Note: the PDK is modified. The flow below ran on IHP SG13G2 with a modified .lib file, in which the cells' delays, pin capacitances and power were randomly rescaled. The results are therefore not those of the original IHP SG13G2. The other PDK files (.lef, .gds, wire RC) are unchanged.

<file path="src/rtl/inline_axis_comparator.sv">
// inline_axis_comparator
//   Passive checker for an AXI-Stream style bus. Every observed handshake
//   (obs_valid & obs_ready) is copied into a small FIFO that never
//   back-pressures the monitored bus. Each buffered sample is compared
//   against the next word of an expected stream (ref_*). The block keeps
//   match/mismatch totals, captures the first mismatch, and reports
//   overflow and stall (watchdog) conditions.
//
// Ports
//   clk, rst (async, active-low), clear (synchronous restart)
//   obs_valid/obs_ready/obs_data/obs_last : monitored bus, input only
//   ref_valid/ref_data/ref_last, ref_ready : expected stream, popped by ref_ready
//   match_count, mismatch_count            : comparison totals (saturating)
//   first_err_index/_seen/_expected/_valid : first-mismatch capture
//   overflow, timeout, halted              : sticky status
module inline_axis_comparator #(
    parameter int DATA_WIDTH     = 10,
    parameter int FIFO_DEPTH     = 16,
    parameter int COUNT_WIDTH    = 32,
    parameter int TIMEOUT_CYCLES = 1024,
    parameter int STOP_ON_ERROR  = 0,
    parameter int CHECK_LAST     = 1
) (
    input  logic                   clk,
    input  logic                   rst,
    input  logic                   clear,
    input  logic                   obs_valid,
    input  logic                   obs_ready,
    input  logic [DATA_WIDTH-1:0]  obs_data,
    input  logic                   obs_last,
    input  logic                   ref_valid,
    input  logic [DATA_WIDTH-1:0]  ref_data,
    input  logic                   ref_last,
    output logic                   ref_ready,
    output logic [COUNT_WIDTH-1:0] match_count,
    output logic [COUNT_WIDTH-1:0] mismatch_count,
    output logic [COUNT_WIDTH-1:0] first_err_index,
    output logic [DATA_WIDTH-1:0]  first_err_seen,
    output logic [DATA_WIDTH-1:0]  first_err_expected,
    output logic                   first_err_valid,
    output logic                   overflow,
    output logic                   timeout,
    output logic                   halted
);

    localparam int          PW        = $clog2(FIFO_DEPTH);
    localparam int          EW        = DATA_WIDTH + 1;
    localparam logic [31:0] TIMEOUT_L = 32'(TIMEOUT_CYCLES);
    localparam logic [PW:0] PTR_ONE   = {{PW{1'b0}}, 1'b1};

    typedef enum logic [0:0] {
        ST_RUN    = 1'b0,
        ST_HALTED = 1'b1
    } state_t;

    // Saturating increment shared by all counters.
    function automatic logic [COUNT_WIDTH-1:0] sat_inc(input logic [COUNT_WIDTH-1:0] v);
        return (&v) ? v : v + COUNT_WIDTH'(1);
    endfunction

    state_t                 state_q, state_d;
    logic [PW:0]            wr_ptr_q, wr_ptr_d;
    logic [PW:0]            rd_ptr_q, rd_ptr_d;
    logic [EW-1:0]          mem_q [FIFO_DEPTH];
    logic [COUNT_WIDTH-1:0] match_q, match_d;
    logic [COUNT_WIDTH-1:0] mismatch_q, mismatch_d;
    logic [COUNT_WIDTH-1:0] index_q, index_d;
    logic [COUNT_WIDTH-1:0] err_index_q, err_index_d;
    logic [DATA_WIDTH-1:0]  err_seen_q, err_seen_d;
    logic [DATA_WIDTH-1:0]  err_exp_q, err_exp_d;
    logic                   err_valid_q, err_valid_d;
    logic                   overflow_q, overflow_d;
    logic                   timeout_q, timeout_d;
    logic [31:0]            wd_q, wd_d;

    logic                   run_s, empty_s, full_s, obs_txn_s, cmp_s, push_s, match_s;
    logic [EW-1:0]          head_s;

    // FIFO occupancy flags; the extra pointer bit distinguishes full from empty.
    assign empty_s   = (wr_ptr_q == rd_ptr_q);
    assign full_s    = (wr_ptr_q[PW] != rd_ptr_q[PW]) && (wr_ptr_q[PW-1:0] == rd_ptr_q[PW-1:0]);
    assign head_s    = mem_q[rd_ptr_q[PW-1:0]];
    assign run_s     = (state_q == ST_RUN);
    assign obs_txn_s = obs_valid & obs_ready;

    // clear also gates ref_ready so the reference source never loses a word
    // to a comparison that clear is about to discard.
    assign ref_ready = run_s & ~empty_s & ~clear;
    assign cmp_s     = ref_ready & ref_valid;
    // A full FIFO still takes a write when the same edge frees an entry.
    assign push_s    = obs_txn_s & (~full_s | cmp_s) & ~clear;
    assign match_s   = (head_s[DATA_WIDTH-1:0] == ref_data) &&
                       ((CHECK_LAST == 0) || (head_s[DATA_WIDTH] == ref_last));

    // Next-state logic for the FSM, FIFO pointers, counters, capture and watchdog.
    always_comb begin
        state_d     = state_q;
        wr_ptr_d    = wr_ptr_q;
        rd_ptr_d    = rd_ptr_q;
        match_d     = match_q;
        mismatch_d  = mismatch_q;
        index_d     = index_q;
        err_index_d = err_index_q;
        err_seen_d  = err_seen_q;
        err_exp_d   = err_exp_q;
        err_valid_d = err_valid_q;
        overflow_d  = overflow_q;
        timeout_d   = timeout_q;
        wd_d        = wd_q;
        if (clear) begin
            state_d     = ST_RUN;
            wr_ptr_d    = '0;
            rd_ptr_d    = '0;
            match_d     = '0;
            mismatch_d  = '0;
            index_d     = '0;
            err_index_d = '0;
            err_seen_d  = '0;
            err_exp_d   = '0;
            err_valid_d = 1'b0;
            overflow_d  = 1'b0;
            timeout_d   = 1'b0;
            wd_d        = '0;
        end else begin
            if (cmp_s) begin
                rd_ptr_d = rd_ptr_q + PTR_ONE;
                index_d  = sat_inc(index_q);
                if (match_s) begin
                    match_d = sat_inc(match_q);
                end else begin
                    mismatch_d = sat_inc(mismatch_q);
                    if (!err_valid_q) begin
                        err_valid_d = 1'b1;
                        err_index_d = index_q;
                        err_seen_d  = head_s[DATA_WIDTH-1:0];
                        err_exp_d   = ref_data;
                    end else begin
                        err_valid_d = err_valid_q;
                    end
                    if (STOP_ON_ERROR != 0) begin
                        state_d = ST_HALTED;
                    end else begin
                        state_d = state_q;
                    end
                end
            end else begin
                rd_ptr_d = rd_ptr_q;
            end
            if (obs_txn_s) begin
                if (!full_s || cmp_s) begin
                    wr_ptr_d = wr_ptr_q + PTR_ONE;
                end else begin
                    overflow_d = 1'b1;
                end
            end else begin
                wr_ptr_d = wr_ptr_q;
            end
            // Watchdog measures how long a buffered sample waits for its reference.
            if (run_s && !empty_s && !cmp_s) begin
                if (wd_q != TIMEOUT_L) begin
                    wd_d = wd_q + 32'd1;
                end else begin
                    wd_d = wd_q;
                end
            end else begin
                wd_d = '0;
            end
            if ((TIMEOUT_CYCLES != 0) && (wd_d == TIMEOUT_L)) begin
                timeout_d = 1'b1;
            end else begin
                timeout_d = timeout_q;
            end
        end
    end

    // State registers with asynchronous active-low reset.
    always_ff @(posedge clk or negedge rst) begin
        if (!rst) begin
            state_q     <= ST_RUN;
            wr_ptr_q    <= '0;
            rd_ptr_q    <= '0;
            match_q     <= '0;
            mismatch_q  <= '0;
            index_q     <= '0;
            err_index_q <= '0;
            err_seen_q  <= '0;
            err_exp_q   <= '0;
            err_valid_q <= 1'b0;
            overflow_q  <= 1'b0;
            timeout_q   <= 1'b0;
            wd_q        <= '0;
        end else begin
            state_q     <= state_d;
            wr_ptr_q    <= wr_ptr_d;
            rd_ptr_q    <= rd_ptr_d;
            match_q     <= match_d;
            mismatch_q  <= mismatch_d;
            index_q     <= index_d;
            err_index_q <= err_index_d;
            err_seen_q  <= err_seen_d;
            err_exp_q   <= err_exp_d;
            err_valid_q <= err_valid_d;
            overflow_q  <= overflow_d;
            timeout_q   <= timeout_d;
            wd_q        <= wd_d;
        end
    end

    // Sample storage; contents are only meaningful between the pointers.
    always_ff @(posedge clk) begin
        if (push_s) begin
            mem_q[wr_ptr_q[PW-1:0]] <= {obs_last, obs_data};
        end
    end

    assign match_count        = match_q;
    assign mismatch_count     = mismatch_q;
    assign first_err_index    = err_index_q;
    assign first_err_seen     = err_seen_q;
    assign first_err_expected = err_exp_q;
    assign first_err_valid    = err_valid_q;
    assign overflow           = overflow_q;
    assign timeout            = timeout_q;
    assign halted             = (state_q == ST_HALTED);

endmodule

</file>
<file path="config.mk">
export PLATFORM = ihp-sg13g2
export DESIGN_NAME = inline_axis_comparator
export DESIGN_NICKNAME = d
export VERILOG_FILES = /design/src/rtl/inline_axis_comparator.sv
export SDC_FILE = /design/constraint.sdc
export NUM_CORES = 1
export LEC_CHECK = 0
export BUFFER_PORTS_ARGS = -buffer_cell sg13g2_buf_4
export CAP_MARGIN = 20
export CORE_MARGIN = 30
export CORE_UTILIZATION = 61
export CTS_CLUSTER_DIAMETER = 60
export DETAILED_ROUTE_END_ITERATION = 6
export LIB_FILES = /design/modified/sg13g2_stdcell_typ_1p20V_25C.lib
export PLACE_DENSITY = 0.83
export SYNTH_ARGS = -nofsm -noshare
export SYNTH_HDL_FRONTEND = slang
export SYNTH_SLANG_ARGS = --single-unit
</file>
<file path="constraint.sdc">
create_clock -name clk -period 6.1 [get_ports clk]
set_input_delay 0.915 -clock clk [delete_from_list [all_inputs] [get_ports clk]]
set_output_delay 0.915 -clock clk [all_outputs]
set_load 0.02 [all_outputs]
</file>
<file path="ihp-sg13g2_excerpts/config.mk">
# From ihp-sg13g2/config.mk (excerpt)
# The design's config.mk overrides what is set with ?=.
export DONT_USE_CELLS += \
sg13g2_lgcp_1 \
sg13g2_sighold \
sg13g2_slgcp_1 \
sg13g2_dfrbp_2
export CORE_MARGIN ?= 17.5
export PLACE_DENSITY ?= 0.65
export MIN_ROUTING_LAYER    ?= Metal2
export MAX_ROUTING_LAYER    ?= Metal5
</file>
<file path="ihp-sg13g2_excerpts/tech.lef">
# From ihp-sg13g2/lef/sg13g2_tech.lef (excerpt)
LAYER Metal1
  TYPE ROUTING ;
  DIRECTION HORIZONTAL ;
  PITCH 0.42 ;
  WIDTH 0.16 ;
END Metal1
LAYER Metal2
  TYPE ROUTING ;
  DIRECTION VERTICAL ;
  PITCH 0.48 ;
  WIDTH 0.20 ;
END Metal2
LAYER Metal3
  TYPE ROUTING ;
  DIRECTION HORIZONTAL ;
  PITCH 0.42 ;
  WIDTH 0.20 ;
END Metal3
LAYER Metal4
  TYPE ROUTING ;
  DIRECTION VERTICAL ;
  PITCH 0.48 ;
  WIDTH 0.20 ;
END Metal4
LAYER Metal5
  TYPE ROUTING ;
  DIRECTION HORIZONTAL ;
  PITCH 0.42 ;
  WIDTH 0.20 ;
END Metal5
# From ihp-sg13g2/lef/sg13g2_stdcell.lef (excerpt)
SITE CoreSite
  CLASS CORE ;
  SIZE 0.48 BY 3.78 ;
END CoreSite
</file>
<file path="ihp-sg13g2_excerpts/setRC.tcl">
# From ihp-sg13g2/setRC.tcl (excerpt)
# kohm/um and pF/um, for estimates until the routed wires are extracted.
set_layer_rc -layer Metal2 -resistance 2.53519E-03 -capacitance 1.69121E-04
set_layer_rc -layer Metal3 -resistance 1.54329E-03 -capacitance 1.82832E-04
set_layer_rc -layer Metal4 -resistance 6.31424E-04 -capacitance 1.66454E-04
set_layer_rc -layer Metal5 -resistance 6.84051E-04 -capacitance 8.57431E-05
set_wire_rc -signal -resistance 2.07259E-03 -capacitance 1.73072E-04
set_wire_rc -clock -resistance 2.48603E-03 -capacitance 1.44812E-04
</file>
<file path="ihp-sg13g2_excerpts/modified/cells.lib">
/* modified .lib: these are not the original PDK's values */
/* An excerpt, not the whole library; the values are the modified ones that the flow read. It holds,
   for a selection of cell families, the type with the most total area after synthesis (run 1). It
   also covers part of the worst setup path after synthesis (run 1). Some of that path's arcs have
   their delay table, with only the index points near the path's slews and loads. The other tables
   are samples, cut to their first index points. Everything else is left out. */
/* /design/modified/sg13g2_stdcell_typ_1p20V_25C.lib (modified) */
library (sg13g2_stdcell_typ_1p20V_25C) {
  delay_model : table_lookup;
  capacitive_load_unit (1,pf);
  leakage_power_unit : "1pW";
  time_unit : "1ns";
  voltage_unit : "1V";
  input_threshold_pct_fall : 50;
  input_threshold_pct_rise : 50;
  nom_voltage : 1.2;
  output_threshold_pct_fall : 50;
  output_threshold_pct_rise : 50;
  slew_lower_threshold_pct_fall : 20;
  slew_lower_threshold_pct_rise : 20;
  slew_upper_threshold_pct_fall : 80;
  slew_upper_threshold_pct_rise : 80;
  power_lut_template (POWER_7x7ds1) {
    variable_1 : input_transition_time;
    variable_2 : total_output_net_capacitance;
  }
  lu_table_template (TIMING_DELAY_7x7ds1) {
    variable_1 : input_net_transition;
    variable_2 : total_output_net_capacitance;
  }
  power_lut_template (passive_POWER_7x1ds1) {
    variable_1 : input_transition_time;
  }
  cell (sg13g2_a21oi_1) {
    area : 9.072;
    cell_leakage_power : 66.3967;
    pin (Y) {
      direction : "output";
      function : "!((A1*A2)+B1)";
      max_capacitance : 0.3;
      timing () {
        related_pin : "A2";
        timing_sense : negative_unate;
        timing_type : combinational;
        cell_rise (TIMING_DELAY_7x7ds1) {
          index_1 ("0.0186, 0.0966, 0.174, 0.3294");
          index_2 ("0.001, 0.0234, 0.039");
          values ( \
            "0.105495, 0.357986, 0.531452", \
            "0.159599, 0.421703, 0.59544", \
            "0.192261, 0.475154, 0.650563", \
            "0.234931, 0.569389, 0.756146" \
          );
        }
      }
    }
    pin (A1) {
      direction : "input";
      capacitance : 0.00406879;
    }
    pin (A2) {
      direction : "input";
      capacitance : 0.00411681;
    }
    pin (B1) {
      direction : "input";
      capacitance : 0.00388569;
    }
  }
  cell (sg13g2_and4_1) {
    area : 14.5152;
    cell_leakage_power : 113.932;
    pin (X) {
      direction : "output";
      function : "(A*B*C*D)";
      max_capacitance : 0.3;
      timing () {
        related_pin : "A";
        timing_sense : positive_unate;
        timing_type : combinational;
        cell_rise (TIMING_DELAY_7x7ds1) {
          index_1 ("0.0186, 0.0966");
          index_2 ("0.001, 0.0234");
          values ( \
            "0.161572, 0.279243", \
            "0.204281, 0.322926" \
          );
        }
      }
    }
    pin (A) {
      direction : "input";
      capacitance : 0.00327028;
    }
    pin (B) {
      direction : "input";
      capacitance : 0.00344419;
    }
    pin (C) {
      direction : "input";
      capacitance : 0.00343784;
    }
    pin (D) {
      direction : "input";
      capacitance : 0.00344883;
    }
  }
  cell (sg13g2_buf_1) {
    area : 7.2576;
    cell_leakage_power : 55.1585;
    pin (X) {
      direction : "output";
      function : "A";
      max_capacitance : 0.3;
    }
    pin (A) {
      direction : "input";
      capacitance : 0.00332718;
    }
  }
  cell (sg13g2_buf_16) {
    area : 45.36;
    pin (X) {
      direction : "output";
      function : "A";
      max_capacitance : 4.8;
      timing () {
        related_pin : "A";
        timing_sense : positive_unate;
        timing_type : combinational;
        cell_rise (TIMING_DELAY_7x7ds1) {
          index_1 ("0.0186, 0.0966, 0.174");
          index_2 ("0.001, 0.3744");
          values ( \
            "0.0649247, 0.150733", \
            "0.108588, 0.19578", \
            "0.13691, 0.226441" \
          );
        }
      }
    }
    pin (A) {
      direction : "input";
      capacitance : 0.0250634;
    }
  }
  cell (sg13g2_dfrbpq_1) {
    area : 48.9888;
    cell_leakage_power : 372.677;
    pin (Q) {
      direction : "output";
      function : "IQ";
      max_capacitance : 0.3;
      timing () {
        related_pin : "CLK";
        timing_sense : non_unate;
        timing_type : rising_edge;
        cell_rise (TIMING_DELAY_7x7ds1) {
          index_1 ("0.0186, 0.0966");
          index_2 ("0.001, 0.0234, 0.039");
          values ( \
            "0.175069, 0.248143, 0.296657", \
            "0.217149, 0.290866, 0.33951" \
          );
        }
      }
    }
    pin (CLK) {
      direction : "input";
      capacitance : 0.0034898;
      internal_power () {
        rise_power (passive_POWER_7x1ds1) {
          index_1 ("0.0186, 0.0966, 0.174");
          values ( \
            "0.00850604, 0.00820859, 0.00822891" \
          );
        }
      }
    }
    pin (D) {
      direction : "input";
      capacitance : 0.00178872;
    }
    pin (RESET_B) {
      direction : "input";
      capacitance : 0.00640919;
    }
    ff (IQ,IQN) {
      clear : "RESET_B'";
      clocked_on : "CLK";
      next_state : "D";
    }
  }
  cell (sg13g2_inv_1) {
    area : 5.4432;
    cell_leakage_power : 51.6626;
    pin (Y) {
      direction : "output";
      function : "!(A)";
      max_capacitance : 0.3;
      timing () {
        related_pin : "A";
        timing_sense : negative_unate;
        timing_type : combinational;
        cell_rise (TIMING_DELAY_7x7ds1) {
          index_1 ("0.0186, 0.0966, 0.174");
          index_2 ("0.001, 0.0234, 0.039");
          values ( \
            "0.038456, 0.158757, 0.239616", \
            "0.0744885, 0.238199, 0.32228", \
            "0.0924889, 0.301126, 0.395013" \
          );
        }
      }
    }
    pin (A) {
      direction : "input";
      capacitance : 0.00329757;
    }
  }
  cell (sg13g2_mux2_1) {
    area : 18.144;
    cell_leakage_power : 187.218;
    pin (X) {
      direction : "output";
      function : "(!S*A0)+(S*A1)";
      max_capacitance : 0.3;
      internal_power () {
        related_pin : "S";
        rise_power (POWER_7x7ds1) {
          index_1 ("0.0186, 0.0966");
          index_2 ("0.001, 0.0234");
          values ( \
            "0.00535529, 0.00557985", \
            "0.0053014, 0.00551457" \
          );
        }
      }
    }
    pin (A0) {
      direction : "input";
      capacitance : 0.00392058;
    }
    pin (A1) {
      direction : "input";
      capacitance : 0.0040673;
    }
    pin (S) {
      direction : "input";
      capacitance : 0.00712094;
    }
  }
  cell (sg13g2_mux4_1) {
    area : 38.1024;
    pin (X) {
      direction : "output";
      function : "(A0*(!S0*!S1))+(A1*(S0*!S1))+(A2*(!S0*S1))+(A3*(S0*S1))";
      max_capacitance : 0.3;
      timing () {
        related_pin : "A1";
        timing_sense : positive_unate;
        timing_type : combinational;
        cell_fall (TIMING_DELAY_7x7ds1) {
          index_1 ("0.0186, 0.0966");
          index_2 ("0.001, 0.0234, 0.039");
          values ( \
            "0.210319, 0.313719, 0.364649", \
            "0.250037, 0.353523, 0.405006" \
          );
        }
      }
    }
    pin (A0) {
      direction : "input";
      capacitance : 0.00392318;
    }
    pin (A1) {
      direction : "input";
      capacitance : 0.00389123;
    }
    pin (A2) {
      direction : "input";
      capacitance : 0.00392128;
    }
    pin (A3) {
      direction : "input";
      capacitance : 0.00400836;
    }
    pin (S0) {
      direction : "input";
      capacitance : 0.0116308;
    }
    pin (S1) {
      direction : "input";
      capacitance : 0.00707545;
    }
  }
  cell (sg13g2_nand2_1) {
    area : 7.2576;
    cell_leakage_power : 51.1847;
    pin (Y) {
      direction : "output";
      function : "!(A*B)";
      max_capacitance : 0.3;
    }
    pin (A) {
      direction : "input";
      capacitance : 0.0032611;
    }
    pin (B) {
      direction : "input";
      capacitance : 0.00336528;
    }
  }
  cell (sg13g2_nand4_1) {
    area : 10.8864;
    pin (Y) {
      direction : "output";
      function : "!(A*B*C*D)";
      max_capacitance : 0.3;
      timing () {
        related_pin : "B";
        timing_sense : negative_unate;
        timing_type : combinational;
        cell_fall (TIMING_DELAY_7x7ds1) {
          index_1 ("0.0186, 0.0966");
          index_2 ("0.001, 0.0234");
          values ( \
            "0.119655, 0.418653", \
            "0.163136, 0.472458" \
          );
        }
      }
    }
    pin (A) {
      direction : "input";
      capacitance : 0.00324426;
    }
    pin (B) {
      direction : "input";
      capacitance : 0.00340168;
    }
    pin (C) {
      direction : "input";
      capacitance : 0.00342285;
    }
    pin (D) {
      direction : "input";
      capacitance : 0.00338925;
    }
  }
  cell (sg13g2_nor2b_1) {
    area : 9.072;
    cell_leakage_power : 91.1806;
    pin (Y) {
      direction : "output";
      function : "!(A+!B_N)";
      max_capacitance : 0.3;
      internal_power () {
        related_pin : "B_N";
        rise_power (POWER_7x7ds1) {
          index_1 ("0.0186, 0.0966, 0.174");
          index_2 ("0.001, 0.0234");
          values ( \
            "0.00244487, 0.00253859", \
            "0.00238904, 0.00250901", \
            "0.00237036, 0.00248054" \
          );
        }
      }
    }
    pin (A) {
      direction : "input";
      capacitance : 0.00391746;
    }
    pin (B_N) {
      direction : "input";
      capacitance : 0.00303635;
    }
  }
  cell (sg13g2_nor3_1) {
    area : 9.072;
    pin (Y) {
      direction : "output";
      function : "!(A+B+C)";
      max_capacitance : 0.3;
      timing () {
        related_pin : "C";
        timing_sense : negative_unate;
        timing_type : combinational;
        cell_rise (TIMING_DELAY_7x7ds1) {
          index_1 ("0.0966, 0.174");
          index_2 ("0.001, 0.0234");
          values ( \
            "0.127885, 0.456512", \
            "0.154236, 0.505035" \
          );
        }
      }
    }
    pin (A) {
      direction : "input";
      capacitance : 0.00403471;
    }
    pin (B) {
      direction : "input";
      capacitance : 0.00404983;
    }
    pin (C) {
      direction : "input";
      capacitance : 0.00388434;
    }
  }
  cell (sg13g2_o21ai_1) {
    area : 9.072;
    cell_leakage_power : 84.8488;
    pin (Y) {
      direction : "output";
      function : "!((A1+A2)*B1)";
      max_capacitance : 0.3;
      timing () {
        related_pin : "A1";
        timing_sense : negative_unate;
        timing_type : combinational;
        cell_rise (TIMING_DELAY_7x7ds1) {
          index_1 ("0.0186, 0.0966");
          index_2 ("0.001, 0.0234, 0.039");
          values ( \
            "0.0768677, 0.257171, 0.380632", \
            "0.109651, 0.294437, 0.418223" \
          );
        }
      }
    }
    pin (A1) {
      direction : "input";
      capacitance : 0.00350641;
    }
    pin (A2) {
      direction : "input";
      capacitance : 0.00347422;
    }
    pin (B1) {
      direction : "input";
      capacitance : 0.00333802;
    }
  }
  cell (sg13g2_or3_1) {
    area : 12.7008;
    cell_leakage_power : 108.511;
    pin (X) {
      direction : "output";
      function : "(A+B+C)";
      max_capacitance : 0.3;
    }
    pin (A) {
      direction : "input";
      capacitance : 0.0038654;
    }
    pin (B) {
      direction : "input";
      capacitance : 0.00376617;
    }
    pin (C) {
      direction : "input";
      capacitance : 0.00358059;
    }
  }
  cell (sg13g2_or4_1) {
    area : 14.5152;
    pin (X) {
      direction : "output";
      function : "(A+B+C+D)";
      max_capacitance : 0.3;
      timing () {
        related_pin : "A";
        timing_sense : positive_unate;
        timing_type : combinational;
        cell_fall (TIMING_DELAY_7x7ds1) {
          index_1 ("0.0966, 0.174, 0.3294, 0.6408");
          index_2 ("0.001, 0.0234");
          values ( \
            "0.378268, 0.533032", \
            "0.41189, 0.567768", \
            "0.462045, 0.621756", \
            "0.530216, 0.698493" \
          );
        }
      }
    }
    pin (A) {
      direction : "input";
      capacitance : 0.0038559;
    }
    pin (B) {
      direction : "input";
      capacitance : 0.00372075;
    }
    pin (C) {
      direction : "input";
      capacitance : 0.00367194;
    }
    pin (D) {
      direction : "input";
      capacitance : 0.00354961;
    }
  }
  cell (sg13g2_tiehi) {
    area : 7.2576;
    cell_leakage_power : 61.5501;
    pin (L_HI) {
      direction : "output";
      function : "1";
    }
  }
  cell (sg13g2_xnor2_1) {
    area : 14.5152;
    cell_leakage_power : 146.075;
    pin (Y) {
      direction : "output";
      function : "!(A^B)";
      max_capacitance : 0.3;
      timing () {
        related_pin : "B";
        timing_sense : non_unate;
        timing_type : combinational;
        cell_fall (TIMING_DELAY_7x7ds1) {
          index_1 ("0.3294, 0.6408, 1.263");
          index_2 ("0.001, 0.0234");
          values ( \
            "0.201182, 0.496696", \
            "0.247528, 0.65114", \
            "0.299491, 0.877408" \
          );
        }
      }
    }
    pin (A) {
      direction : "input";
      capacitance : 0.00579044;
    }
    pin (B) {
      direction : "input";
      capacitance : 0.00524096;
    }
  }
}
</file>
(results with the modified .lib)
# After elaboration in Yosys (flattened, before gate mapping)
# Memory sizes are Yosys's and may differ from the RTL's.
# Cells that the tools add are included.
# classes
add_sub_neg	6
n_eq_ne	13
n_mux	42
bitwise_logic	9
reduce_logical	22
# ops
op	count
$mux W32	19
$add A32 B1 Y32 const B	4
$reduce_and A32 Y1	3
$mux W10	8
$eq A32 B11 Y1 const B	1
$ne A32 B11 Y1 const B	1
$mux W5	5
$ne A2 B2 Y1 const B	6
$add A5 B1 Y5 const B	2
$eq A10 B10 Y1	1
$mux W1	10
$reduce_bool A2 Y1	5
$reduce_and A3 Y1	3
$reduce_and A2 Y1	4
$and A1 B1 Y1	5
$eq A5 B5 Y1	1
$eq A4 B4 Y1	1
$logic_and A1 B1 Y1	3
$logic_not A1 Y1	3
$not A1 Y1	3
$eq A1 B1 Y1	1
$logic_or A1 B1 Y1	1
$ne A1 B1 Y1	1
$or A1 B1 Y1	1
# word_totals
regBits	193
ramBits	176
input_bits	28
output_inout_bits	121
word_cells	105
n_memories	1
# memory_table
memory	words	word_bits	read_ports	rd_clocked_by_memory_dff	write_ports	line	source
mem_q	16	11	1	0	1	64	logic [EW-1:0] mem_q [FIFO_DEPTH];

# Depth between registers and ports, before layout
# Gate-level depths: netlist (run 1).
# logic_depth
ltp_word	11
depth_mapped	15
ltp_nobuf	8

# Worst setup path after synthesis (run 1)
# No wires, ideal clock.
# synth_path
path_kind	register to register
startpoint	register rd_ptr_q[2]
endpoint	register match_q[9] (netlist: match_count[9])
setup_time_ps	167
arrival_time_ps	2973
t_required_ps	5933
slack_ps	2960
stages_incl_launch_ff	13
path_buffers	4
synth_period_minus_slack_ps	3140
path_cell_list	dfrbpq_1 -> buf_8 -> buf_16 -> mux2_1 -> mux4_1 -> a221oi_1 -> xnor2_1 -> or4_1 -> nor3_1 -> buf_4 -> buf_4 -> nand4_1 -> a21oi_1
# synth_via
elab_chain_cells	6
word_cells_on_any_way	11
classes_between	eq/ne (3); bitwise (3); reduce/logical (4); memory (1)
# synth_lines
item	line	source
start: declaration	63	logic [PW:0] rd_ptr_q, rd_ptr_d;
start signal: assignment	195	rd_ptr_q <= rd_ptr_d;
branches (longest 5 deep; another with $mem_v2 Z16 W11)	n/a	
$reduce_and A3 Y1 (no source line) (*)	n/a	
end signal: assignment	196	match_q <= match_d;
end: declaration	65	logic [COUNT_WIDTH-1:0] match_q, match_d;
# Mark *: on every way between the ends.
# A chain may end at the register's enable or synchronous reset.

# Worst setup path in the final report (run 1)
# layout_path
startpoint	register rd_ptr_q[1]
endpoint	register err_exp_q[2] (netlist: first_err_expected[2])
# layout_via
elab_chain_cells	6
word_cells_on_any_way	11
classes_between	eq/ne (4); bitwise (3); reduce/logical (3); memory (1)
# layout_lines
item	line	source
branches (longest 5 deep; another with $mem_v2 Z16 W11)	n/a	
$reduce_and A3 Y1 (no source line) (*)	n/a	
end signal: assignment	201	err_exp_q <= err_exp_d;
end: declaration	70	logic [DATA_WIDTH-1:0] err_exp_q, err_exp_d;
# Marks and branches as above.

# The excerpt's cells in the synthesized netlist (run 1)
# synth_cell_usage
lib_cell	count	total_area_um2
dfrbpq_1	369	18076.9
mux2_1	314	5697.2
mux4_1	37	1409.8
nor2b_1	91	825.6
o21ai_1	74	671.3
buf_1	91	660.4
nand2_1	78	566.1
a21oi_1	52	471.7
xnor2_1	32	464.5
nand4_1	42	457.2
nor3_1	46	417.3
and4_1	22	319.3
buf_16	6	272.2
or3_1	20	254.0
inv_1	41	223.2
or4_1	6	87.1
tiehi	1	7.3
types not in the excerpt (24)	363	3761.1
total	1685	34642.2

# Worst setup path after synthesis (run 1), arc by arc
# No wires, ideal clock.
# synth_launch
path_kind	register to register
launch_clk_at_ns	0.0000
# synth_path_arcs
lib_cell	pins	edge_in_out	input_slew_ns	fanout	output_load_pF	cell_delay_ns	t_out_ns
dfrbpq_1	CLK -> Q	rise -> rise	0.0000	1	0.0128	0.2034	0.2034
buf_8	A -> X	rise -> rise	0.0700	4	0.0470	0.1148	0.3182
buf_16	A -> X	rise -> rise	0.0448	10	0.1081	0.1044	0.4226
mux2_1	S -> X	rise -> fall	0.0481	1	0.0038	0.2075	0.6301
mux4_1	A1 -> X	fall -> fall	0.0494	1	0.0040	0.2396	0.8698
a221oi_1	B1 -> Y	fall -> rise	0.0539	2	0.0086	0.3385	1.2082
xnor2_1	B -> Y	rise -> fall	0.3402	2	0.0116	0.3450	1.5532
or4_1	A -> X	fall -> fall	0.2225	2	0.0077	0.4748	2.0280
nor3_1	C -> Y	fall -> rise	0.1079	1	0.0057	0.2010	2.2290
buf_4	A -> X	rise -> rise	0.2007	5	0.0389	0.2116	2.4407
buf_4	A -> X	rise -> rise	0.0717	10	0.0379	0.1504	2.5911
nand4_1	B -> Y	rise -> fall	0.0646	1	0.0040	0.1869	2.7780
a21oi_1	A2 -> Y	fall -> rise	0.1585	1	0.0018	0.1954	2.9734
# synth_path_end
arrival_time_ns	2.9734
t_required_ns	5.9330
slack_ns	2.9596

(results with the modified .lib)
==> flow_summary_export.csv, run 1 <==
group,metric,value,unit
cts,postCtsSetupRepairBufs,0,
floorplan,initial_core_util,0.622,
sta,setup_viol,0,
worst_setup_path,cp_cell_sequence,"buf_1 -> buf_1 -> mux4_1 -> mux4_1 -> xnor2_1 -> and4_1 -> nand3_1 -> nand3b_1 -> buf_4 -> buf_1 -> mux2_1",
cts,tritoncts,"built",
floorplan,nWellTaps,0,
power_and_ir_drop,ir_drop,1820,uV
logic_synthesis,synth-warning-count,1,
cts,cts_buffers,57,
worst_setup_path,start_kind,"flop",
sta,timing.hold.ws,0.383,ns
power_and_ir_drop,combPwrFrac,0.073,
final_layout,mostFrequentLayoutCells,"dfrbpq_1 (369), mux2_1 (314), tiehi (176)",
logic_synthesis,syn_inst,1685,
final_layout,ff_latch_area,18100,sq um
cts,clk_pin_slew_worst_paths,0.04,ns
final_layout,fillers,2291,
placed_design,place_congestion,0.549,
floorplan,rows,62,
sta,finalMaxSlewViolations,0,
drt,dr.pass1.iters,5,
drt,wirelength,68.2,mm
cts,cts_hold_buf,0,
worst_setup_path,r2r.worst_path.cells,11,
power_and_ir_drop,power_switching,1.13,mW
global_route,grt_first_pass_wirelength,103,mm
floorplan,fp.coreArea,55700,sq um
worst_setup_path,crit_arrival,5.49,ns
drt,wl_per_cell,32.7,um
drt,remaining_drc_errors,0,
cts,cts-root-buf,"buf_8",
worst_setup_path,regToRegStartpoint,"rd_ptr_q[1]$_DFFE_PN0P_",
final_layout,final_common_cell,"dfrbpq_1",
worst_setup_path,endpoint_kind,"flop",
placed_design,dp_hpwl,52.6,mm
worst_setup_path,crit_path_frequent_cell,"buf_1",
worst_setup_path,required,6.41,ns
cts,cts_htree_levels,3,
worst_setup_path,rr_endpoint,"first_err_expected[2]$_DFFE_PN0P_",
final_layout,areaGrowthSynthToFinish,15.5,%
sta,timing.slew.headroom,0.631,
global_route,grt_overflow,0,
drt,drt_iter0_drc,850,
floorplan,dieArea,89000,sq um
sta,post-route-period-util,0.850,
worst_hold_path,holdPathStages,1,
logic_synthesis,ys_seq_area_frac,0.522,
worst_hold_path,min_from,"index_q[5]$_DFFE_PN0P_",
power_and_ir_drop,power_per_cell_area,112,nW/um^2
drt,viasPerCell,6.56,
worst_setup_path,path_max_fanout,8,
logic_synthesis,synth_top_area_cell,"dfrbpq_1",
floorplan,num_io_pins,149,
power_and_ir_drop,swShare,0.252,
worst_setup_path,critPathKind,"flop to flop",
sta,fanout_violations,0,
logic_synthesis,avgSynthCellArea,20.6,sq um
final_layout,multi_input_area,14500,sq um
worst_setup_path,path_delay_family,"simple AND/OR/NAND/NOR gates",
final_layout,post-route-util,0.719,
logic_synthesis,yosys.cell_types.count,41,
logic_synthesis,synth_area,34600,sq um
sta,skew,0.0123,ns
global_route,grt_pass1_vias,13600,
placed_design,numPortBuffers,147,
global_route,grtUsageTotal,0.0978,
cts,clk_latency,0.45,ns
worst_hold_path,hold_path_class,"flop to flop",
drt,ant_nets,0,
logic_synthesis,synth-seq-cells,369,
outcome,status,"finished, final reports clean",
global_route,grt_antenna_before_repair,0,
logic_synthesis,synth_top_area_frac,0.522,
sta,rsz0062_at_grt,"false",
worst_setup_path,cp_slowest_cell,"nand3b_1",
power_and_ir_drop,p_seq_frac,0.593,
power_and_ir_drop,clockPowerShare,0.334,
logic_synthesis,synthFlopType,"dfrbpq_1",
cts,cts_resized,0,
sta,fmax,193,MHz
job,timing.max_cap.violations,0,
power_and_ir_drop,p_int,3.35,mW
worst_setup_path,path_depth,11,
final_layout,n_antenna_cell,0,
sta,finalSetupTns,0,ns
worst_setup_path,critPathBufInv,4,
cts,cts.sinks,369,
final_layout,drive_above_1_share,0.118,
final_layout,final_nets,2105,
worst_setup_path,max_stage_delay,0.71,ns
drt,dr_total_vias,13700,
cts,cts_buffer_depth,3,
sta,finalHoldViolations,0,
worst_setup_path,regToRegSetupSlack,0.92,ns
power_and_ir_drop,finalPower,4.47,mW
sta,fin_crit,5.18,ns
logic_synthesis,ys_top_cells_by_area,"dfrbpq_1 (52%), mux2_1 (16%), mux4_1 (4.1%)",
floorplan,die_h,298,um
global_route,grt_max_degree,9,
sta,tightest_slew,0.924,ns
worst_hold_path,hold_end,"index_q[5]$_DFFE_PN0P_",
power_and_ir_drop,leakagePower,1150,nW
floorplan,die_w,298,um
[logic make-up after synthesis]
group,synth area share
flops,0.522
simple gates,0.150
buf+inv,0.0590
compound gates,0.0388
xor+xnor,0.0247
mux,0.205
other cells,0.000419
[Yosys cell counts, drive strengths merged, types with 9 or more instances]
cell / n
a21o: 9
a21oi: 53
and2: 27
and4: 22
buf: 166
dfrbpq: 369
inv: 43
mux2: 314
mux4: 37
nand2: 79
nand2b: 14
nand3: 57
nand4: 42
nor2: 104
nor2b: 91
nor3: 57
nor4: 17
o21ai: 74
or3: 20
xnor2: 32
xor2: 27
[power groups by stage]
stage	logic (mW)	clock network, mW	registers (mW)
3_5_place_dp	0.319	0	2.68
3_3_place_gp	0.308	0	2.68
4_1_cts	0.323	1.50	2.65
2_1_floorplan	0.219	0	2.66
6_report	0.326	1.49	2.65
5_1_grt	0.355	1.58	2.66
[flip-flops by register name (all words and copies together), names as in the netlist]
name / flops
index_q: 32
mismatch_count: 32
first_err_seen: 10
match_count: 32
timeout: 1
wr_ptr_q: 5
first_err_expected: 10
first_err_index: 32
rd_ptr_q: 5
mem_q: 176
first_err_valid: 1
wd_q: 32
overflow: 1
[per-stage QoR]
step / std cells / worst slack, ns / cell area [sq um]
2_1_floorplan: 1860 / 2.96 / 35900
3_3_place_gp: 2018 / 1.21 / 37500
3_5_place_dp: 2018 / 1.03 / 37500
4_1_cts: 2083 / 0.960 / 40000
5_1_grt: 2083 / 0.651 / 40000
6_report: 2083 / 0.916 / 40000
[per-layer routing]
metal	routed length [um]	track usage
Metal4	2560	0.00138
Metal3	28000	0.142
Metal2	37600	0.260
Metal5	6	0
[worst register-to-register path: cells and delay by family (launching register included)]
family        cells  stage delay [ns]
xor+xnor          1             0.41
simple gates      3             1.61
mux               3             1.09
buf+inv           4             1.54
flops             1             0.41
[how the worst max path moves through the flow]
| stage | start | to | slack [ns] |
|---|---|---|---|
| after floorplan | rd_ptr_q[2]$_DFFE_PN0P_ | match_count[9]$_DFFE_PN0P_ | 2.96 |
| after global placement | rd_ptr_q[1]$_DFFE_PN0P_ | first_err_seen[6]$_DFFE_PN0P_ | 1.21 |
| after detailed placement | rd_ptr_q[1]$_DFFE_PN0P_ | first_err_seen[1]$_DFFE_PN0P_ | 1.03 |
| after CTS | rd_ptr_q[1]$_DFFE_PN0P_ | first_err_index[1]$_DFFE_PN0P_ | 0.96 |
| after global routing | rd_ptr_q[1]$_DFFE_PN0P_ | first_err_index[1]$_DFFE_PN0P_ | 0.65 |
| final | rd_ptr_q[1]$_DFFE_PN0P_ | first_err_expected[2]$_DFFE_PN0P_ | 0.92 |
[cell type report]
| class | instances | area share |
|---|---|---|
| Sequential cell | 369 | 0.452 |
| Multi-Input combinational cell | 1105 | 0.362 |
| Timing Repair Buffer | 324 | 0.0860 |
| Clock buffer | 62 | 0.0612 |
| Tie cell | 177 | 0.0321 |
| Inverter | 43 | 0.00603 |
| Clock inverter | 3 | 0.000635 |
No activity file was read; power rests on OpenSTA's default activity.
==> run 2, diff against run 1 <==
--- a/config.mk
+++ b/config.mk
@@ -8,11 +8,11 @@
 export BUFFER_PORTS_ARGS = -buffer_cell sg13g2_buf_4
 export CAP_MARGIN = 20
 export CORE_MARGIN = 30
-export CORE_UTILIZATION = 61
+export CORE_UTILIZATION = 54
 export CTS_CLUSTER_DIAMETER = 60
 export DETAILED_ROUTE_END_ITERATION = 6
 export LIB_FILES = /design/modified/sg13g2_stdcell_typ_1p20V_25C.lib
-export PLACE_DENSITY = 0.83
+export PLACE_DENSITY = 0.78
 export SYNTH_ARGS = -nofsm -noshare
 export SYNTH_HDL_FRONTEND = slang
 export SYNTH_SLANG_ARGS = --single-unit
==> constraint.sdc (replaced) <==
create_clock -name clk -period 4.5 [get_ports clk]
set_input_delay 0.675 -clock clk [delete_from_list [all_inputs] [get_ports clk]]
set_output_delay 0.675 -clock clk [all_outputs]
set_load 0.02 [all_outputs]
(results with the modified .lib)
==> run 2 against run 1 <==
Clock power is 54% higher. Global-route usage is 1.0 points lower. Cell area is 1.9% higher. Register-to-register slack worse by 0.53 ns. First-iteration DRC count is 16% lower. Critical endpoint is now mismatch_count[0]$_DFFE_PN0P_.
==> flow_summary_export.csv, run 2 (same netlist as run 1, synthesis figures left out) <==
group,metric,value,unit
outcome,status,"finished, final reports clean",
floorplan,rows,66,
drt,dr_total_vias,13400,
global_route,grt_overflow,0,
worst_hold_path,min_from,"index_q[5]$_DFFE_PN0P_",
placed_design,numPortBuffers,147,
sta,finalHoldViolations,0,
sta,fin_crit,4.12,ns
drt,wl_per_cell,31.6,um
drt,drt_iter0_drc,716,
floorplan,nWellTaps,0,
sta,finalMaxSlewViolations,0,
floorplan,initial_core_util,0.549,
final_layout,mostFrequentLayoutCells,"dfrbpq_1 (369), mux2_1 (314), tiehi (176)",
floorplan,die_h,313,um
final_layout,post-route-util,0.646,
drt,dr.pass1.iters,6,
cts,cts_buffer_depth,3,
worst_setup_path,crit_arrival,4.42,ns
worst_setup_path,rr_endpoint,"mismatch_count[0]$_DFFE_PN0P_",
floorplan,dieArea,98100,sq um
worst_hold_path,hold_path_class,"flop to flop",
global_route,grt_max_degree,9,
power_and_ir_drop,power_per_cell_area,155,nW/um^2
power_and_ir_drop,ir_drop,3870,uV
worst_setup_path,path_max_fanout,8,
sta,setup_viol,0,
worst_setup_path,required,4.80,ns
drt,wl_metal2,36.3,mm
cts,tritoncts,"built",
global_route,grt_antenna_before_repair,0,
sta,timing.hold.ws,0.389,ns
final_layout,areaGrowthSynthToFinish,17.7,%
sta,tightest_slew,0.975,ns
worst_setup_path,r2r.worst_path.cells,13,
power_and_ir_drop,leakagePower,1590,nW
global_route,grtUsageTotal,0.0874,
final_layout,layout.cells.non_filler,2111,
cts,cts_buffers,59,
final_layout,multi_input_area,14500,sq um
sta,rsz0062_at_grt,"false",
sta,timing.slew.headroom,0.611,
cts,cts.sinks,369,
final_layout,final_nets,2120,
sta,post-route-period-util,0.915,
final_layout,ff_latch_area,18100,sq um
cts,clk_latency,0.47,ns
worst_setup_path,endpoint_kind,"flop",
drt,dr_wl_metal4,1.39,mm
final_layout,final_common_cell,"dfrbpq_1",
cts,cts_hold_buf,0,
final_layout,drive_above_1_share,0.137,
job,timing.max_cap.violations,0,
cts,cts-root-buf,"buf_8",
final_layout,n_antenna_cell,0,
worst_setup_path,critPathKind,"flop to flop",
cts,cts_htree_levels,3,
drt,remaining_drc_errors,0,
drt,viasPerCell,6.34,
floorplan,num_io_pins,149,
final_layout,fillers,2883,
drt,wl_metal3,29.0,mm
sta,fmax,243,MHz
worst_setup_path,regToRegSetupSlack,0.38,ns
worst_setup_path,regToRegStartpoint,"rd_ptr_q[2]$_DFFE_PN0P_",
sta,finalSetupTns,0,ns
drt,wirelength,66.7,mm
placed_design,pre_cts_slack,0.0763,ns
global_route,grt_first_pass_wirelength,101,mm
global_route,grt_pass1_vias,13700,
sta,fanout_violations,0,
placed_design,dp_hpwl,51.2,mm
drt,ant_nets,0,
floorplan,fp.coreArea,63100,sq um
worst_hold_path,hold_end,"index_q[5]$_DFFE_PN0P_",
cts,cts_resized,0,
placed_design,place_congestion,0.571,
sta,final.setup.worst_slack,0.383,ns
placed_design,dp_cells,2026,
worst_setup_path,start_kind,"flop",
sta,skew,0.00990,ns
worst_hold_path,holdPathStages,1,
cts,clk_pin_slew_worst_paths,0.03,ns
final_layout,largest_reg_flops,176,
cts,postCtsSetupRepairBufs,0,
floorplan,die_w,313,um
-- run 2: cell count changes in the layout (fill, tap and decap cells not counted) --
cell / previous run / this run
buf_1: 171 / 154
buf_16: 48 / 57
buf_2: 8 / 33
buf_4: 149 / 151
buf_8: 10 / 19
inv_2: 3 / 4
inv_4: 2 / 1
-- run 2: cell type report --
type                       instances  area share
sequential                       369       0.443
inverter                          43     0.00592
tie                              177      0.0315
timing repair buffer             337      0.0904
clock buffer                      77      0.0725
multi-input combinational       1105       0.356
clock inverter                     3    0.000534
-- run 2: report_power, final --
| part | internal, mW | total [mW] | switching (mW) |
|---|---|---|---|
| Combinational | 0.148 | 0.447 | 0.298 |
| Clock | 1.04 | 2.30 | 1.26 |
| Sequential | 3.53 | 3.59 | 0.0658 |
| Total | 4.71 | 6.34 | 1.62 |
-- run 2: worst max path at each step --
stage,start,endpoint
floorplan,rd_ptr_q[2]$_DFFE_PN0P_,match_count[9]$_DFFE_PN0P_
global placement,rd_ptr_q[2]$_DFFE_PN0P_,first_err_index[16]$_DFFE_PN0P_
detailed placement,rd_ptr_q[2]$_DFFE_PN0P_,first_err_index[20]$_DFFE_PN0P_
CTS,rd_ptr_q[2]$_DFFE_PN0P_,first_err_expected[1]$_DFFE_PN0P_
global route,rd_ptr_q[1]$_DFFE_PN0P_,mismatch_count[0]$_DFFE_PN0P_
finish,rd_ptr_q[2]$_DFFE_PN0P_,mismatch_count[0]$_DFFE_PN0P_
-- run 2: critical path: stages, from the launching register on --
cell,delay (ns)
dfrbpq_1,0.32
buf_2,0.27
buf_1,0.38
mux2_1,0.32
mux4_1,0.26
mux2_1,0.26
xnor2_1,0.26
nand4_1,0.45
nor3_1,0.32
buf_1,0.26
buf_1,0.20
buf_1,0.25
or3_1,0.27
a21oi_1,0.13
-- run 2: through the flow --
step	cell area [sq um]	power, mW
4_1_cts	40700	6.35
3_3_place_gp	37800	4.05
6_report	40800	6.34
2_1_floorplan	35900	3.91
5_1_grt	40800	6.52
3_5_place_dp	37800	4.07
-- run 2: metal layers --
metal | global-route usage | vias to the layer above | share of wire
Metal5 | 0 | - | 0.00019
Metal4 | 0.000781 | 4 | 0.021
Metal3 | 0.137 | 257 | 0.44
Metal2 | 0.220 | 6264 | 0.54
Metal1 | - | 6869 | -
==> run 3, diff against run 2 <==
--- a/config.mk
+++ b/config.mk
@@ -6,13 +6,13 @@
 export NUM_CORES = 1
 export LEC_CHECK = 0
 export BUFFER_PORTS_ARGS = -buffer_cell sg13g2_buf_4
-export CAP_MARGIN = 20
+export CAP_MARGIN = 15
 export CORE_MARGIN = 30
 export CORE_UTILIZATION = 54
 export CTS_CLUSTER_DIAMETER = 60
 export DETAILED_ROUTE_END_ITERATION = 6
 export LIB_FILES = /design/modified/sg13g2_stdcell_typ_1p20V_25C.lib
-export PLACE_DENSITY = 0.78
+export PLACE_DENSITY = 0.85
 export SYNTH_ARGS = -nofsm -noshare
 export SYNTH_HDL_FRONTEND = slang
 export SYNTH_SLANG_ARGS = --single-unit
(results with the modified .lib)
==> run 3 against run 2 <==
Flip-flop and latch count did not move. First-iteration DRC count rose by 8.5%. Worst setup slack worse by 0.12 ns. Non-clock buffer count is 5 lower. Sequential share of layout area is 0.68 points higher. Register-to-register slack worse by 0.12 ns. Critical endpoint is now match_count[25]$_DFFE_PN0P_. Routed wire length grew 2.2%. Cell count decreased by 0.99%. Largest power group unchanged. Critical path depth unchanged. Count of clock-buffer cells in the layout shrank 17.
==> flow_summary_export.csv, run 3 (same netlist as run 1, synthesis figures left out) <==
group,metric,value,unit
worst_setup_path,regToRegStartpoint,"rd_ptr_q[2]$_DFFE_PN0P_",
worst_setup_path,critPathLaunch,"rd_ptr_q[2]$_DFFE_PN0P_",
sta,fanout_violations,0,
drt,remaining_drc_errors,0,
final_layout,mostFrequentLayoutCells,"dfrbpq_1 (369), mux2_1 (314), tiehi (176)",
global_route,grtUsageTotal,0.0888,
power_and_ir_drop,finalPower,6.08,mW
sta,skew,0.0181,ns
drt,drt_iter0_drc,777,
global_route,grt_overflow,0,
drt,viasPerCell,6.63,
worst_setup_path,cp_cell_sequence,"buf_2 -> mux2_1 -> mux4_1 -> a221oi_1 -> xnor2_1 -> buf_1 -> nor4_2 -> nand4_1 -> buf_2 -> buf_4 -> buf_1 -> nor3_1 -> mux2_1",
sta,post-route-period-util,0.941,
sta,timing.slew.headroom,0.717,
sta,tightest_slew,0.709,ns
floorplan,nWellTaps,0,
sta,fin_crit,4.24,ns
cts,clk_pin_slew_worst_paths,0.04,ns
worst_setup_path,max_stage_delay,0.49,ns
floorplan,fp.coreArea,63100,sq um
drt,ant_nets,0,
worst_setup_path,critPathKind,"flop to flop",
floorplan,dieArea,98100,sq um
sta,fmax,236,MHz
final_layout,final_common_cell,"dfrbpq_1",
cts,cts-root-buf,"buf_8",
worst_setup_path,crit_arrival,4.55,ns
floorplan,die_h,313,um
cts,cts.sinks,369,
final_layout,n_antenna_cell,0,
power_and_ir_drop,leakagePower,1640,nW
final_layout,drive_above_1_share,0.128,
cts,tritoncts,"built",
floorplan,rows,66,
job,timing.max_cap.violations,0,
worst_setup_path,path_max_fanout,8,
drt,dr_total_vias,13900,
outcome,status,"finished, final reports clean",
placed_design,place_congestion,0.580,
drt,dr.pass1.iters,5,
worst_setup_path,cp_slowest_cell,"a221oi_1",
cts,clk_latency,0.46,ns
worst_hold_path,min_from,"mem_q[3][9]$_DFFE_PP_",
cts,cts_resized,0,
final_layout,largest_reg_flops,176,
drt,wirelength,68.2,mm
worst_setup_path,endpoint_kind,"flop",
global_route,grt_max_degree,9,
global_route,grt_antenna_before_repair,0,
placed_design,dp_hpwl,52.3,mm
worst_hold_path,hold_path_class,"flop to flop",
floorplan,die_w,313,um
sta,finalSetupTns,0,ns
power_and_ir_drop,power_per_cell_area,151,nW/um^2
global_route,grt_first_pass_wirelength,103,mm
cts,cts_buffers,57,
final_layout,final_nets,2113,
sta,setup_viol,0,
sta,finalHoldViolations,0,
cts,cts_htree_levels,3,
cts,cts_buffer_depth,3,
power_and_ir_drop,ir_drop,4010,uV
floorplan,initial_core_util,0.549,
floorplan,num_io_pins,149,
sta,final.setup.worst_slack,0.264,ns
sta,finalMaxSlewViolations,0,
worst_setup_path,required,4.82,ns
placed_design,pre_cts_slack,0.300,ns
placed_design,numPortBuffers,147,
worst_setup_path,start_kind,"flop",
global_route,grt_pass1_vias,13700,
drt,wl_per_cell,32.6,um
final_layout,areaGrowthSynthToFinish,15.9,%
-- run 3: changes by cell type in the layout (fill, tap and decap cells not counted) --
| cell | change |
|---|---|
| buf_1 | +2 |
| buf_16 | -9 |
| buf_2 | -7 |
| buf_4 | -2 |
| buf_8 | -6 |
| inv_4 | +1 |
-- run 3: where the power goes --
group | internal (mW) | total, mW | switching [mW]
sequential | 3.53 | 3.59 | 0.0635
clock | 0.860 | 2.04 | 1.17
combinational | 0.145 | 0.452 | 0.307
total | 4.53 | 6.08 | 1.55
-- run 3: area by class of cell --
class                      instances  area [sq um]
tie                              177          1280
fill                            2826         23000
multi-input combinational       1105         14500
sequential                       369         18100
clock buffer                      60          2430
timing repair buffer             332          3580
clock inverter                     4          32.7
inverter                          43           241
-- run 3: critical path: cells and delay by family, from the launching register on --
family | cells | cell delay, ns
mux | 3 | 0.85
xor+xnor | 1 | 0.33
flops | 1 | 0.33
compound gates | 1 | 0.49
simple gates | 3 | 1.03
buf+inv | 5 | 1.06
-- run 3: final timing paths --
path | endpoint | slack [ns] | depth (start not counted)
max in group asynchronous | rd_ptr_q[1]$_DFFE_PN0P_ | 2.71 | 5
worst max register to register | match_count[25]$_DFFE_PN0P_ | 0.26 | 13
worst max-delay path | match_count[25]$_DFFE_PN0P_ | 0.26 | 13
min in group asynchronous | mismatch_count[3]$_DFFE_PN0P_ | 0.49 | 1
worst min-delay path | mem_q[3][9]$_DFFE_PP_ | 0.39 | 1
worst min register to register | mem_q[3][9]$_DFFE_PP_ | 0.39 | 1
-- run 3: routing by layer --
layer / global-route usage / vias up / routed length, um
Metal1: - / 6852 / -
Metal2: 0.231 / 6559 / 36500
Metal3: 0.132 / 449 / 28700
Metal4: 0.00247 / 2 / 2930
Metal5: 0 / - / 13
-- run 3: per-stage QoR --
stage	instance area, sq um	cells	utilization	hold WS [ns]
floorplan	35900	1860	-	0.338
global placement	37700	2024	0.597	0.370
detailed placement	37700	2024	0.597	0.383
CTS	40100	2088	0.636	0.395
global route	40200	2090	0.636	0.401
finish	40200	2090	0.636	0.390
-- run 3: repair_timing --
| item | 4_1_cts | 5_1_grt |
|---|---|---|
| hold buffers | 0 | 0 |
| endpoints found under the setup margin | 0 | 13 |
| setup buffers | 0 | 2 |
